**config.mk**
```make
export PLATFORM = asap7
export DESIGN_NAME = cdc_latch_tx_flat
export DESIGN_NICKNAME = d
export VERILOG_FILES = /design/src/rtl/cdc_pkg.sv /design/src/rtl/cdc_latch_tx_if.sv /design/src/rtl/bit_sync.sv /design/src/rtl/cdc_latch_tx.sv /design/src/flat_wrapper.sv
export SDC_FILE = /design/constraint.sdc
export NUM_CORES = 1
export LEC_CHECK = 0
export BUFFER_PORTS_ARGS = -buffer_cell BUFx2_ASAP7_75t_R
export CORE_MARGIN = 2
export CORE_UTILIZATION = 51
export CORNER = BC
export CTS_CLUSTER_DIAMETER = 5
export CTS_CLUSTER_SIZE = 40
export DETAILED_ROUTE_END_ITERATION = 10
export GPL_ROUTABILITY_DRIVEN = 0
export PLACE_DENSITY = 0.78
export SETUP_SLACK_MARGIN = 30.0
export SLEW_MARGIN = 20
export SYNTH_ARGS = -nofsm -noshare
export SYNTH_HDL_FRONTEND = slang
export SYNTH_SLANG_ARGS = --single-unit
```
**constraint.sdc**
```tcl
# times in ps, capacitances in fF
create_clock -name clk -period 210 [get_ports clk]
set_input_delay 21 -clock clk [delete_from_list [all_inputs] [get_ports clk]]
set_output_delay 21 -clock clk [all_outputs]
set_load 5 [all_outputs]
```
**src/rtl/cdc_pkg.sv**
```systemverilog
// Shared types and defaults for the CDC latch transmitter.
// The ERROR state exists only when CDC_TX_TIMEOUT_EN is defined.
package cdc_pkg;

  localparam int DEF_N           = 8;
  localparam int DEF_SETUP_CYC   = 1;
  localparam int DEF_OPEN_CYC    = 2;
  localparam int DEF_HOLD_CYC    = 1;
  localparam int DEF_SYNC_STAGES = 2;
  localparam int DEF_TIMEOUT_CYC = 255;

  typedef enum logic [2:0] {
    IDLE,
    SETUP,
    OPEN,
    HOLD,
`ifdef CDC_TX_TIMEOUT_EN
    WAIT_ACK,
    ERROR
`else
    WAIT_ACK
`endif
  } cdc_tx_state_t;

  function automatic int max3(input int a, input int b, input int c);
    int m;
    m = (a > b) ? a : b;
    return (m > c) ? m : c;
  endfunction

endpackage

```
**src/rtl/cdc_latch_tx_if.sv**
```systemverilog
// Source-side bus of the CDC latch transmitter: word handshake, latch drive,
// toggle request/acknowledge and status.
interface cdc_latch_tx_if import cdc_pkg::*; #(
  parameter int N = DEF_N
) ();

  logic [N-1:0] in_data;
  logic         in_valid;
  logic         in_ready;
  logic [N-1:0] latch_data;
  logic         latch_en;
  logic         req_tgl;
  logic         ack_tgl;
  logic         busy;
  logic         err;

  modport master (
    input  in_data, in_valid, ack_tgl,
    output in_ready, latch_data, latch_en, req_tgl, busy, err
  );

  modport slave (
    output in_data, in_valid, ack_tgl,
    input  in_ready, latch_data, latch_en, req_tgl, busy, err
  );

endinterface

```
**src/rtl/bit_sync.sv**
```systemverilog
// Multi-flop synchronizer for a single level/toggle signal, cleared by reset.
module bit_sync #(
  parameter int STAGES = 2
) (
  input  logic clk,
  input  logic rst_n,
  input  logic d,
  output logic q
);

  logic [STAGES-1:0] sync_q;
  logic [STAGES-1:0] sync_d;

  always_comb begin
    sync_d = {sync_q[STAGES-2:0], d};
  end

  // NOTE: synchronizer flops are reset so a stale toggle cannot look like an acknowledge.
  always_ff @(posedge clk) begin
    if (!rst_n) sync_q <= '0;
    else        sync_q <= sync_d;
  end

  assign q = sync_q[STAGES-1];

endmodule

```
**src/rtl/cdc_latch_tx.sv**
```systemverilog
// Drives a d_latch holding register with timed setup/open/hold windows, then
// hands the word to the destination via a toggle req/ack. Option: CDC_TX_TIMEOUT_EN.
module cdc_latch_tx import cdc_pkg::*; #(
  parameter int N           = DEF_N,
  parameter int SETUP_CYC   = DEF_SETUP_CYC,
  parameter int OPEN_CYC    = DEF_OPEN_CYC,
  parameter int HOLD_CYC    = DEF_HOLD_CYC,
  parameter int SYNC_STAGES = DEF_SYNC_STAGES,
  parameter int TIMEOUT_CYC = DEF_TIMEOUT_CYC
) (
  input  logic            clk,
  input  logic            rst_n,
  cdc_latch_tx_if.master  bus
);

  localparam int CNT_W = $clog2(max3(SETUP_CYC, OPEN_CYC, HOLD_CYC)) + 1;
  localparam logic [CNT_W-1:0] SETUP_LD = CNT_W'(SETUP_CYC - 1);
  localparam logic [CNT_W-1:0] OPEN_LD  = CNT_W'(OPEN_CYC - 1);
  localparam logic [CNT_W-1:0] HOLD_LD  = CNT_W'(HOLD_CYC - 1);

  if (SETUP_CYC < 1)   begin : g_bad_setup $error("SETUP_CYC must be >= 1");   end
  if (OPEN_CYC < 1)    begin : g_bad_open  $error("OPEN_CYC must be >= 1");    end
  if (HOLD_CYC < 1)    begin : g_bad_hold  $error("HOLD_CYC must be >= 1");    end
  if (SYNC_STAGES < 2) begin : g_bad_sync  $error("SYNC_STAGES must be >= 2"); end
  if (TIMEOUT_CYC < 1) begin : g_bad_tmo   $error("TIMEOUT_CYC must be >= 1"); end

  cdc_tx_state_t    state_q, state_d;
  logic [CNT_W-1:0] cnt_q, cnt_d;
  logic [N-1:0]     latch_data_q, latch_data_d;
  logic             latch_en_q, latch_en_d;
  logic             req_q, req_d;
  logic             in_ready_q, in_ready_d;
  logic             busy_q, busy_d;
  logic             ack_sync;

  bit_sync #(.STAGES(SYNC_STAGES)) u_ack_sync (
    .clk   (clk),
    .rst_n (rst_n),
    .d     (bus.ack_tgl),
    .q     (ack_sync)
  );

`ifdef CDC_TX_TIMEOUT_EN
  localparam int TMO_W = $clog2(TIMEOUT_CYC + 1);
  logic [TMO_W-1:0] tmo_q, tmo_d;
  logic             err_q, err_d;
`endif

  // NOTE: every *_d gets its hold value first so no path leaves a latch behind.
  always_comb begin
    state_d      = state_q;
    cnt_d        = cnt_q;
    latch_data_d = latch_data_q;
    req_d        = req_q;
`ifdef CDC_TX_TIMEOUT_EN
    tmo_d        = tmo_q;
    err_d        = err_q;
`endif

    case (state_q)
      IDLE: begin
        // in_ready_q is low on the first edge after reset, so nothing is taken then.
        if (bus.in_valid && in_ready_q) begin
          latch_data_d = bus.in_data;
          state_d      = SETUP;
          cnt_d        = SETUP_LD;
        end
      end
      SETUP: begin
        if (cnt_q == '0) begin
          state_d = OPEN;
          cnt_d   = OPEN_LD;
        end else begin
          cnt_d = cnt_q - CNT_W'(1);
        end
      end
      OPEN: begin
        if (cnt_q == '0) begin
          state_d = HOLD;
          cnt_d   = HOLD_LD;
        end else begin
          cnt_d = cnt_q - CNT_W'(1);
        end
      end
      HOLD: begin
        if (cnt_q == '0) begin
          state_d = WAIT_ACK;
          cnt_d   = '0;
          req_d   = ~req_q;
`ifdef CDC_TX_TIMEOUT_EN
          tmo_d   = '0;
`endif
        end else begin
          cnt_d = cnt_q - CNT_W'(1);
        end
      end
      WAIT_ACK: begin
        if (ack_sync == req_q) begin
          state_d = IDLE;
          cnt_d   = '0;
        end
`ifdef CDC_TX_TIMEOUT_EN
        else if (tmo_q == TMO_W'(TIMEOUT_CYC - 1)) begin
          state_d = ERROR;
          err_d   = 1'b1;
        end else begin
          tmo_d = tmo_q + TMO_W'(1);
        end
`endif
      end
`ifdef CDC_TX_TIMEOUT_EN
      ERROR: state_d = ERROR;
`endif
      default: state_d = IDLE;
    endcase

    // Outputs are registered from the next state so they are glitch-free flops.
    latch_en_d = (state_d == OPEN);
    in_ready_d = (state_d == IDLE);
    busy_d     = (state_d != IDLE);
  end

  // NOTE: state updates use <= so every flop samples the pre-edge values together.
  always_ff @(posedge clk) begin
    if (!rst_n) begin
      state_q      <= IDLE;
      cnt_q        <= '0;
      latch_data_q <= '0;
      latch_en_q   <= 1'b0;
      req_q        <= 1'b0;
      in_ready_q   <= 1'b0;
      busy_q       <= 1'b0;
`ifdef CDC_TX_TIMEOUT_EN
      tmo_q        <= '0;
      err_q        <= 1'b0;
`endif
    end else begin
      state_q      <= state_d;
      cnt_q        <= cnt_d;
      latch_data_q <= latch_data_d;
      latch_en_q   <= latch_en_d;
      req_q        <= req_d;
      in_ready_q   <= in_ready_d;
      busy_q       <= busy_d;
`ifdef CDC_TX_TIMEOUT_EN
      tmo_q        <= tmo_d;
      err_q        <= err_d;
`endif
    end
  end

  assign bus.in_ready   = in_ready_q;
  assign bus.latch_data = latch_data_q;
  assign bus.latch_en   = latch_en_q;
  assign bus.req_tgl    = req_q;
  assign bus.busy       = busy_q;
`ifdef CDC_TX_TIMEOUT_EN
  assign bus.err        = err_q;
`else
  assign bus.err        = 1'b0;
`endif

endmodule
```
**src/flat_wrapper.sv**
```systemverilog
// flat-port wrapper written by rule: the top's interface ports become plain ports
module cdc_latch_tx_flat import cdc_pkg::*;
#(
  parameter int N           = DEF_N,
  parameter int SETUP_CYC   = DEF_SETUP_CYC,
  parameter int OPEN_CYC    = DEF_OPEN_CYC,
  parameter int HOLD_CYC    = DEF_HOLD_CYC,
  parameter int SYNC_STAGES = DEF_SYNC_STAGES,
  parameter int TIMEOUT_CYC = DEF_TIMEOUT_CYC
)
  (clk, rst_n, bus_in_data, bus_in_valid, bus_ack_tgl, bus_in_ready, bus_latch_data, bus_latch_en, bus_req_tgl, bus_busy, bus_err);
  cdc_latch_tx_if #(.N(N)) bus_i ();
  input  logic clk;
  input  logic rst_n;
  input wire logic [$bits(bus_i.in_data)-1:0] bus_in_data;
  input wire logic [$bits(bus_i.in_valid)-1:0] bus_in_valid;
  input wire logic [$bits(bus_i.ack_tgl)-1:0] bus_ack_tgl;
  output wire logic [$bits(bus_i.in_ready)-1:0] bus_in_ready;
  output wire logic [$bits(bus_i.latch_data)-1:0] bus_latch_data;
  output wire logic [$bits(bus_i.latch_en)-1:0] bus_latch_en;
  output wire logic [$bits(bus_i.req_tgl)-1:0] bus_req_tgl;
  output wire logic [$bits(bus_i.busy)-1:0] bus_busy;
  output wire logic [$bits(bus_i.err)-1:0] bus_err;
  assign bus_i.in_data = bus_in_data;
  assign bus_i.in_valid = bus_in_valid;
  assign bus_i.ack_tgl = bus_ack_tgl;
  assign bus_in_ready = bus_i.in_ready;
  assign bus_latch_data = bus_i.latch_data;
  assign bus_latch_en = bus_i.latch_en;
  assign bus_req_tgl = bus_i.req_tgl;
  assign bus_busy = bus_i.busy;
  assign bus_err = bus_i.err;
  cdc_latch_tx #(.N(N), .SETUP_CYC(SETUP_CYC), .OPEN_CYC(OPEN_CYC), .HOLD_CYC(HOLD_CYC), .SYNC_STAGES(SYNC_STAGES), .TIMEOUT_CYC(TIMEOUT_CYC)) u_core (.clk(clk), .rst_n(rst_n), .bus(bus_i));
endmodule
```
==> impl_metrics.csv, run 1 <==
group,metric,value,unit
critical_path,cp_max_fo,16,
synth,synth_area,11.9,um2
critical_path,crit_required,237,ps
synth,yosys.area_share.simple,20.0,%
clocking,cts_resized,0,
route,m4_wirelength,17,um
synth,synth-seq-cells,19,
layout,fillers,127,
layout,fin_nets,127,
synth,ys_seq_area_share,46.6,%
power_and_ir_drop,power.density,42800,mW/mm2
global_route,grt.overflow.total,0,
power_and_ir_drop,combPwrFrac,45.2,%
power_and_ir_drop,switching_share,36.1,%
power_and_ir_drop,pwr-share-clk,15.1,%
route,drtPass1Iterations,2,
synth,synth_comb_area_leader,"simple AND/OR/NAND/NOR gates",
clocking,clk_pin_slew,25,ps
route,drc,0,
job,drv_cap,0,
timing,tns,0,ps
synth,synth-xor-area-share,4.05,%
route,first_iter_violations,4,
critical_path,cp-start-kind,"flop",
route,drt-m2-wl,82,um
synth,synthDistinctLibCells,24,
clocking,cts.path.max_buffers,2,
clocking,cts_inserted_buffers,3,
timing,holdWs,4.48,ps
layout,mostFrequentLayoutCells,"BUFx2, INVx1, DFFHQNx1",
power_and_ir_drop,internal_power,0.000400,W
synth,synthAdderAreaFrac,0,%
hold_path,hp-class,"input port to flop",
synth,postSynthNetCount,101,
layout,n_antenna_cell,0,
synth,synth_top_flop_cell,"DFFHQNx1",
route,via_per_inst,5.24,
timing,skew,3.03,ps
timing,finalSetupViolCount,0,
synth,avgSynthCellArea,0.134,um2
global_route,grt_pass1_wl,343,um
route,vias,776,
timing,max_slew_margin,85.9,%
route,wl_m3,98,um
power_and_ir_drop,p_seq_share,39.7,%
timing,rsz0062_at_grt,"false",
layout,area_growth,22.9,%
run_status,status,"completed",
timing,fin_crit,164,ps
layout,final_common_cell,"BUFx2",
critical_path,crit_arrival,192,ps
die,die_x,8.83,um
synth,syn_inst,89,
timing,slew_viol_final,0,
clocking,htreeDepth,1,
route,finalWirelength,210,um
power_and_ir_drop,peakVddDrop,13.2,mV
global_route,grt_pass1_vias,760,
synth,yosysWarnings,1,
timing,period_share,78.3,%
power_and_ir_drop,cellLeakagePower,8.84,nW
route,wl_per_cell,1.42,um
timing,hold_viol_final,0,
route,postRouteAntennaNets,0,
placed_design,portBuffers,23,
placed_design,hpwl,170,um
clocking,root_buffer,"BUFx2",
die,ios,25,
global_route,grt_max_degree,18,
synth,synth-compound-area-share,16.8,%
clocking,clock-sinks,19,
timing,fmax,6080,MHz
die,fp-row-count,17,
global_route,gr-usage-all-layers,3.48,%
synth,async_flop_share,0,%
critical_path,critPathCaptureType,"flop",
route,top_layer_used,"M5",
critical_path,critical_path_class,"flop to flop",
power_and_ir_drop,total_power,0.000626,W
timing,worst_pin_slew,45.0,ps
die,dieArea,77.9,um2
die,coreArea,21.8,um2
layout,post_route_cells_drive_above_1_share,47.4,%
die,die_y,8.83,um
clocking,clock_latency,34,ps
power_and_ir_drop,p_sw,0.000226,W
clocking,cts_tree,"built",
die,start_util,54.5,%
==> critical path, stage by stage (launching register included) <==
cell and delay (ps):
DFFHQNx1 57, NAND2x2 15, OR4x1 28, BUFx3 25
NAND2x1 11, OA211x2 20
==> layer usage <==
layer  up-vias  GRT usage [%]
M1         336              -
M2         394           6.53
M3          28           6.65
M4          18           1.99
M5           0           1.91
M6           0              0
M7           -              0
==> worst paths after layout <==
path / startpoint / to / slack [ps] / depth (start not counted)
min reg2reg: u_core.u_ack_sync.sync_q[0]$_SDFF_PN0_ / u_core.u_ack_sync.sync_q[1]$_SDFF_PN0_ / 35 / 1
max: u_core.state_q[1]$_SDFF_PN0_ / u_core.bus.latch_data[3]$_SDFFE_PN0P_ / 46 / 5
min: bus_in_data[7] / u_core.bus.latch_data[7]$_SDFFE_PN0P_ / 4 / 2
max reg2reg: u_core.state_q[1]$_SDFF_PN0_ / u_core.bus.latch_data[3]$_SDFFE_PN0P_ / 46 / 5
==> cell type report <==
type / instances / area (um2) / area share [%]
inverter: 20 / 0.889 / 6.09
clock buffer: 4 / 0.452 / 3.09
sequential: 19 / 5.54 / 37.9
tap: 34 / 0.991 / 6.79
tie: 1 / 0.0437 / 0.299
multi-input combinational: 45 / 4.86 / 33.2
timing repair buffer: 25 / 1.84 / 12.6
==> state kept, by name (all words and copies together), names as in the netlist <==
| name | flops |
|---|---|
| u_core.bus.latch_data | 8 |
| u_core.bus.in_ready | 1 |
| u_core.state_q | 3 |
| u_core.cnt_q | 2 |
| u_core.bus.latch_en | 1 |
| u_core.u_ack_sync.sync_q | 2 |
| u_core.bus.req_tgl | 1 |
| u_core.bus.busy | 1 |
==> cell usage after synthesis, drive strengths merged, types with 2 or more instances <==
| master | number | area [um2] |
|---|---|---|
| AND3 | 5 | 0.437 |
| OA211 | 11 | 1.28 |
| XNOR2 | 2 | 0.321 |
| DFFHQN | 19 | 5.54 |
| INV | 20 | 0.889 |
| AND2 | 2 | 0.175 |
| NOR2 | 2 | 0.175 |
| OA21 | 5 | 0.510 |
| BUF | 4 | 0.554 |
| NAND2 | 9 | 0.846 |
==> power by group through the flow <==
stage               logic (W)  registers (W)  clock network (W)
floorplan            0.000252       0.000252                  0
global placement     0.000281       0.000255                  0
detailed placement   0.000284       0.000255                  0
CTS                  0.000285       0.000249          0.0000965
global route         0.000295       0.000251          0.0000999
finish               0.000283       0.000248          0.0000945
==> cell families (layout without fill, tap and decap cells) <==
kind of cell | Yosys count | in the layout
AND/OR/NAND/NOR | 24 | 24
buffers and inverters | 24 | 49
flip-flops | 19 | 19
AO/OA/AOI/OAI | 18 | 18
XOR/XNOR | 3 | 3
other | 1 | 1
==> through the flow <==
step                util, %  setup slack [ps]  cell area, um2  instances
global route           67.0              39.0            14.6        148
detailed placement     64.6              42.8            14.1        143
global placement       64.6              45.0            14.1        143
floorplan                 -              42.7            11.9         89
CTS                    67.0              45.4            14.6        148
finish                 67.0              45.6            14.6        148
==> what timing repair did <==
action | in CTS | in global routing
setup buffers | 0 | 0
endpoints found under the hold margin | 1 | 0
hold buffers | 1 | 0
Note: power is estimated with default switching activity, not from simulation.
==> run 2: changes to the inputs <==
Settings changed: CORE_UTILIZATION 51 to 46, PLACE_DENSITY 0.78 to 0.75.
Clock period 210 ps to 150 ps, I/O delays scaled along.
==> impl_metrics.csv, run 2 (synthesis results as in run 1) <==
group,metric,value,unit
layout,largest_register_ffs,8,
power_and_ir_drop,p_seq_share,35.2,%
critical_path,cp_max_fo,8,
power_and_ir_drop,combPwrFrac,55.1,%
power_and_ir_drop,cellLeakagePower,12.5,nW
layout,fin_nets,157,
timing,period_share,98.7,%
timing,hold_viol_final,0,
timing,worst_pin_slew,33.1,ps
global_route,grt_max_degree,17,
die,die_x,9.08,um
power_and_ir_drop,power.density,54900,mW/mm2
die,die_y,9.08,um
power_and_ir_drop,switching_share,36.5,%
route,m4_wirelength,21,um
timing,max_slew_margin,89.7,%
layout,fin_cells,180,
die,fp-row-count,18,
clocking,clock_latency,33,ps
critical_path,critical_path_class,"flop to flop",
timing,fmax,6750,MHz
layout,final_common_cell,"BUFx2",
clocking,root_buffer,"BUFx2",
placed_design,dp_cells,151,
die,coreArea,24.4,um2
route,drtPass1Iterations,2,
layout,mostFrequentLayoutCells,"BUFx2, BUFx3, INVx1, DFFHQNx1, OA211x2",
die,ios,25,
critical_path,cp_slowest_cell,"DFFHQNx2",
route,finalWirelength,271,um
timing,skew,2.50,ps
clocking,clk_pin_slew,24,ps
critical_path,critPathBufInv,1,
power_and_ir_drop,internal_power,0.000615,W
placed_design,portBuffers,23,
placed_design,placed_cell_area,14.8,um2
clocking,cts_tree,"built",
route,first_iter_violations,20,
layout,fin_area,17.6,um2
layout,area_growth,48.5,%
run_status,status,"completed",
timing,fin_crit,148,ps
timing,finalSetupViolCount,0,
clocking,clock-sinks,19,
clocking,htreeDepth,1,
layout,post_route_cells_drive_above_1_share,62.5,%
route,postRouteAntennaNets,0,
critical_path,crit_required,177,ps
clocking,cts.path.max_buffers,2,
die,dieArea,82.5,um2
power_and_ir_drop,p_sw,0.000353,W
route,drc,0,
critical_path,crit_family,"simple AND/OR/NAND/NOR gates",
critical_path,max_stage_delay,50,ps
die,start_util,48.7,%
critical_path,cp-start-kind,"flop",
power_and_ir_drop,total_power,0.000969,W
hold_path,hp-class,"input port to flop",
critical_path,critPathCaptureType,"flop",
power_and_ir_drop,pwr-share-clk,9.7,%
timing,rsz0062_at_grt,"true",
power_and_ir_drop,peakVddDrop,20.0,mV
critical_path,startpoint,"u_core.state_q[1]$_SDFF_PN0_",
timing,slew_viol_final,0,
job,drv_cap,0,
placed_design,hpwl,189,um
critical_path,crit_arrival,175,ps
route,vias,985,
layout,fin_util,72.3,%
critical_path,reg2reg_from,"u_core.state_q[1]$_SDFF_PN0_",
layout,fillers,128,
hold_path,hold_start,"bus_ack_tgl",
global_route,gr-usage-all-layers,4.23,%
route,drt-m2-wl,95,um
timing,tns,0,ps
route,via_per_inst,5.47,
layout,n_antenna_cell,0,
global_route,grt.overflow.total,0,
route,wl_m3,134,um
critical_path,crit_chain,"NAND2x2 -> OR4x1 -> BUFx6f -> NAND2x1 -> OA211x2",
route,wl_per_cell,1.51,um
global_route,grt_pass1_wl,429,um
clocking,cts_inserted_buffers,3,
global_route,grt_pass1_vias,962,
[run 2: path summary, 6_finish.rpt]
check                                                               to  slack, ps  cells after the start
worst min-delay path            u_core.u_ack_sync.sync_q[0]$_SDFF_PN0_          2                      3
worst min register to register  u_core.u_ack_sync.sync_q[1]$_SDFF_PN0_         34                      1
worst max register to register   u_core.bus.latch_data[6]$_SDFFE_PN0P_          2                      5
worst max-delay path             u_core.bus.latch_data[6]$_SDFFE_PN0P_          2                      5
[run 2: power by group through the flow]
stage	Sequential (W)	Clock (W)	Combinational (W)
final	0.000341	0.0000941	0.000534
after global routing	0.000343	0.000100	0.000553
after CTS	0.000342	0.0000955	0.000504
after detailed placement	0.000351	0	0.000433
after global placement	0.000351	0	0.000426
after floorplan	0.000354	0	0.000352
[run 2: worst register-to-register path: cells and delay by family (launching register included)]
kind / cells / stage delay [ps]
and+or+nand+nor: 3 / 52
AOI/OAI and AO/OA: 1 / 20
buffers and inverters: 1 / 20
DFF: 1 / 50
[run 2: repair_timing]
item                                    4_1_cts  5_1_grt
endpoints found under the setup margin       24       27
pin swaps                                    13        7
setup buffers                                 9        5
gates resized for setup                      11        5
hold buffers                                 10        0
gates cloned                                  1        0
endpoints found under the hold margin        10        0
[run 2: stage by stage]
stage	setup slack (ps)	hold slack, ps
after detailed placement	-1.27	28.9
after floorplan	-11.2	17.2
after CTS	5.50	2.03
after global placement	0.518	28.8
final	1.95	1.98
after global routing	-1.18	1.04
[run 2: area by class of cell]
cell class	instances	area, um2	share of cell area, %
clock buffer	4	0.292	1.65
inverter	20	0.919	5.21
multi-input combinational	45	5.15	29.2
sequential	19	5.57	31.6
tap	36	1.05	5.95
tie	1	0.0437	0.248
timing repair buffer	55	4.62	26.2
[run 2: routing by layer]
| metal | GRT usage, % | part of all wire [%] |
|---|---|---|
| M2 | 7.26 | 35 |
| M7 | 0 | 0 |
| M4 | 2.04 | 7.7 |
| M6 | 0 | 0 |
| M3 | 8.78 | 49 |
| M5 | 2.58 | 7.4 |
==> run 3: changes to the inputs <==
--- a/config.mk
+++ b/config.mk
@@ -8,2 +8,3 @@
 export BUFFER_PORTS_ARGS = -buffer_cell BUFx2_ASAP7_75t_R
+export CORE_ASPECT_RATIO = 1.25
 export CORE_MARGIN = 2
--- a/constraint.sdc
+++ b/constraint.sdc
@@ -4,2 +4,2 @@
 set_output_delay 15 -clock clk [all_outputs]
-set_load 5 [all_outputs]
+set_load 0.5 [all_outputs]
==> impl_metrics.csv, run 3 (synthesis results as in run 1) <==
group,metric,value,unit
clocking,cts.path.max_buffers,2,
power_and_ir_drop,power.density,50900,mW/mm2
global_route,gr-usage-all-layers,3.68,%
route,drc,0,
timing,max_slew_margin,88.1,%
timing,holdWs,1.80,ps
route,via_per_inst,5.06,
die,start_util,49.1,%
die,coreArea,24.2,um2
layout,fillers,120,
die,die_y,9.68,um
placed_design,hpwl,177,um
timing,rsz0062_at_grt,"true",
critical_path,crit_required,176,ps
die,fp-row-count,20,
hold_path,hp-class,"input port to flop",
route,postRouteAntennaNets,0,
timing,worst_pin_slew,38.0,ps
route,wl_per_cell,1.31,um
critical_path,max_stage_delay,50,ps
critical_path,crit_family,"flip-flops",
timing,slew_viol_final,0,
clocking,root_buffer,"BUFx2",
clocking,clock-sinks,19,
layout,fin_nets,148,
critical_path,rrSetupSlack,5,ps
critical_path,cp_max_fo,8,
route,first_iter_violations,10,
die,die_x,8.55,um
clocking,cts_inserted_buffers,3,
die,dieArea,82.7,um2
global_route,grt_pass1_vias,915,
layout,area_growth,41.6,%
critical_path,critPathBufInv,1,
timing,fin_crit,145,ps
clocking,clk_pin_slew,24,ps
timing,fmax,6900,MHz
layout,post_route_cells_drive_above_1_share,60.0,%
global_route,grt_pass1_wl,390,um
timing,finalSetupViolCount,0,
critical_path,cp_slowest_cell,"DFFHQNx2",
route,drtPass1Iterations,3,
die,ios,25,
global_route,grt_max_degree,18,
layout,largest_register_ffs,8,
critical_path,critical_path_class,"flop to flop",
timing,hold_viol_final,0,
critical_path,critPathCaptureType,"flop",
timing,period_share,96.7,%
clocking,cts_tree,"built",
layout,final_common_cell,"BUFx2",
global_route,grt.overflow.total,0,
power_and_ir_drop,cellLeakagePower,11.2,nW
critical_path,cp-start-kind,"flop",
clocking,htreeDepth,1,
critical_path,crit_arrival,171,ps
run_status,status,"completed",
layout,n_antenna_cell,0,
layout,mostFrequentLayoutCells,"BUFx2, INVx1, DFFHQNx1",
timing,skew,3.05,ps
route,finalWirelength,230,um
clocking,clock_latency,34,ps
power_and_ir_drop,peakVddDrop,16.5,mV
critical_path,crit_chain,"NAND2x2 -> OR4x1 -> BUFx6f -> NAND2x1 -> OA211x2",
job,drv_cap,0,
timing,tns,0,ps
route,vias,885,
placed_design,portBuffers,23,
[run 3: path summary, 6_finish.rpt]
| kind | from | to | cells past startpoint |
|---|---|---|---|
| worst min register to register | u_core.u_ack_sync.sync_q[0]$_SDFF_PN0_ | u_core.u_ack_sync.sync_q[1]$_SDFF_PN0_ | 1 |
| worst max register to register | u_core.state_q[1]$_SDFF_PN0_ | u_core.bus.latch_data[3]$_SDFFE_PN0P_ | 5 |
| worst min-delay path | bus_ack_tgl | u_core.u_ack_sync.sync_q[0]$_SDFF_PN0_ | 3 |
| worst max-delay path | u_core.state_q[1]$_SDFF_PN0_ | u_core.bus.latch_data[3]$_SDFFE_PN0P_ | 5 |
[run 3: stage by stage]
| step | std cells | power [W] | util, % | instance area [um2] | worst slack [ps] |
|---|---|---|---|---|---|
| detailed placement | 154 | 0.000715 | 61.1 | 14.8 | 0.192 |
| CTS | 174 | 0.000858 | 69.1 | 16.7 | 7.16 |
| finish | 175 | 0.000856 | 69.5 | 16.8 | 5.00 |
| floorplan | 89 | 0.000641 | - | 11.9 | -11.2 |
| global route | 175 | 0.000885 | 69.5 | 16.8 | 2.04 |
| global placement | 154 | 0.000709 | 61.1 | 14.8 | 0.491 |
[run 3: power by group]
group | switching (W) | internal (W) | total (W) | leakage (nW)
Combinational | 0.000172 | 0.000246 | 0.000418 | 7.80
Sequential | 0.0000455 | 0.000299 | 0.000344 | 3.18
Clock | 0.0000582 | 0.0000357 | 0.0000939 | 0.174
[run 3: layout make-up]
type | instances | area [um2] | share of cell area [%]
Sequential cell | 19 | 5.57 | 33.1
Multi-Input combinational cell | 45 | 5.15 | 30.6
Timing Repair Buffer | 46 | 3.67 | 21.8
Tap cell | 40 | 1.17 | 6.93
Inverter | 20 | 0.933 | 5.55
Clock buffer | 4 | 0.292 | 1.73
Tie cell | 1 | 0.0437 | 0.260
[run 3: metal layers]
layer | wire, um | up-vias | track usage, % | share of wire, %
M4 | 25 | 16 | 2.10 | 11
M6 | 0 | 0 | 0 | 0
M7 | 0 | - | 0 | 0
M2 | 74 | 451 | 6.44 | 32
M1 | - | 378 | - | -
M3 | 115 | 40 | 7.50 | 50
M5 | 14 | 0 | 2.00 | 6.1
[run 3: worst register-to-register path: stages (launching register included)]
cell,delay [ps]
DFFHQNx2,50
NAND2x2,10
OR4x1,29
BUFx6f,19
NAND2x1,11
OA211x2,20
[run 3: timing repair]
item                                   4_1_cts  5_1_grt
pin swaps                                   16        7
setup buffers                                6        1
cloned                                       1        0
hold buffers                                 9        0
endpoints found under the hold margin        9        0
gates resized for setup                      7        1
setup endpoints to repair                   18       18
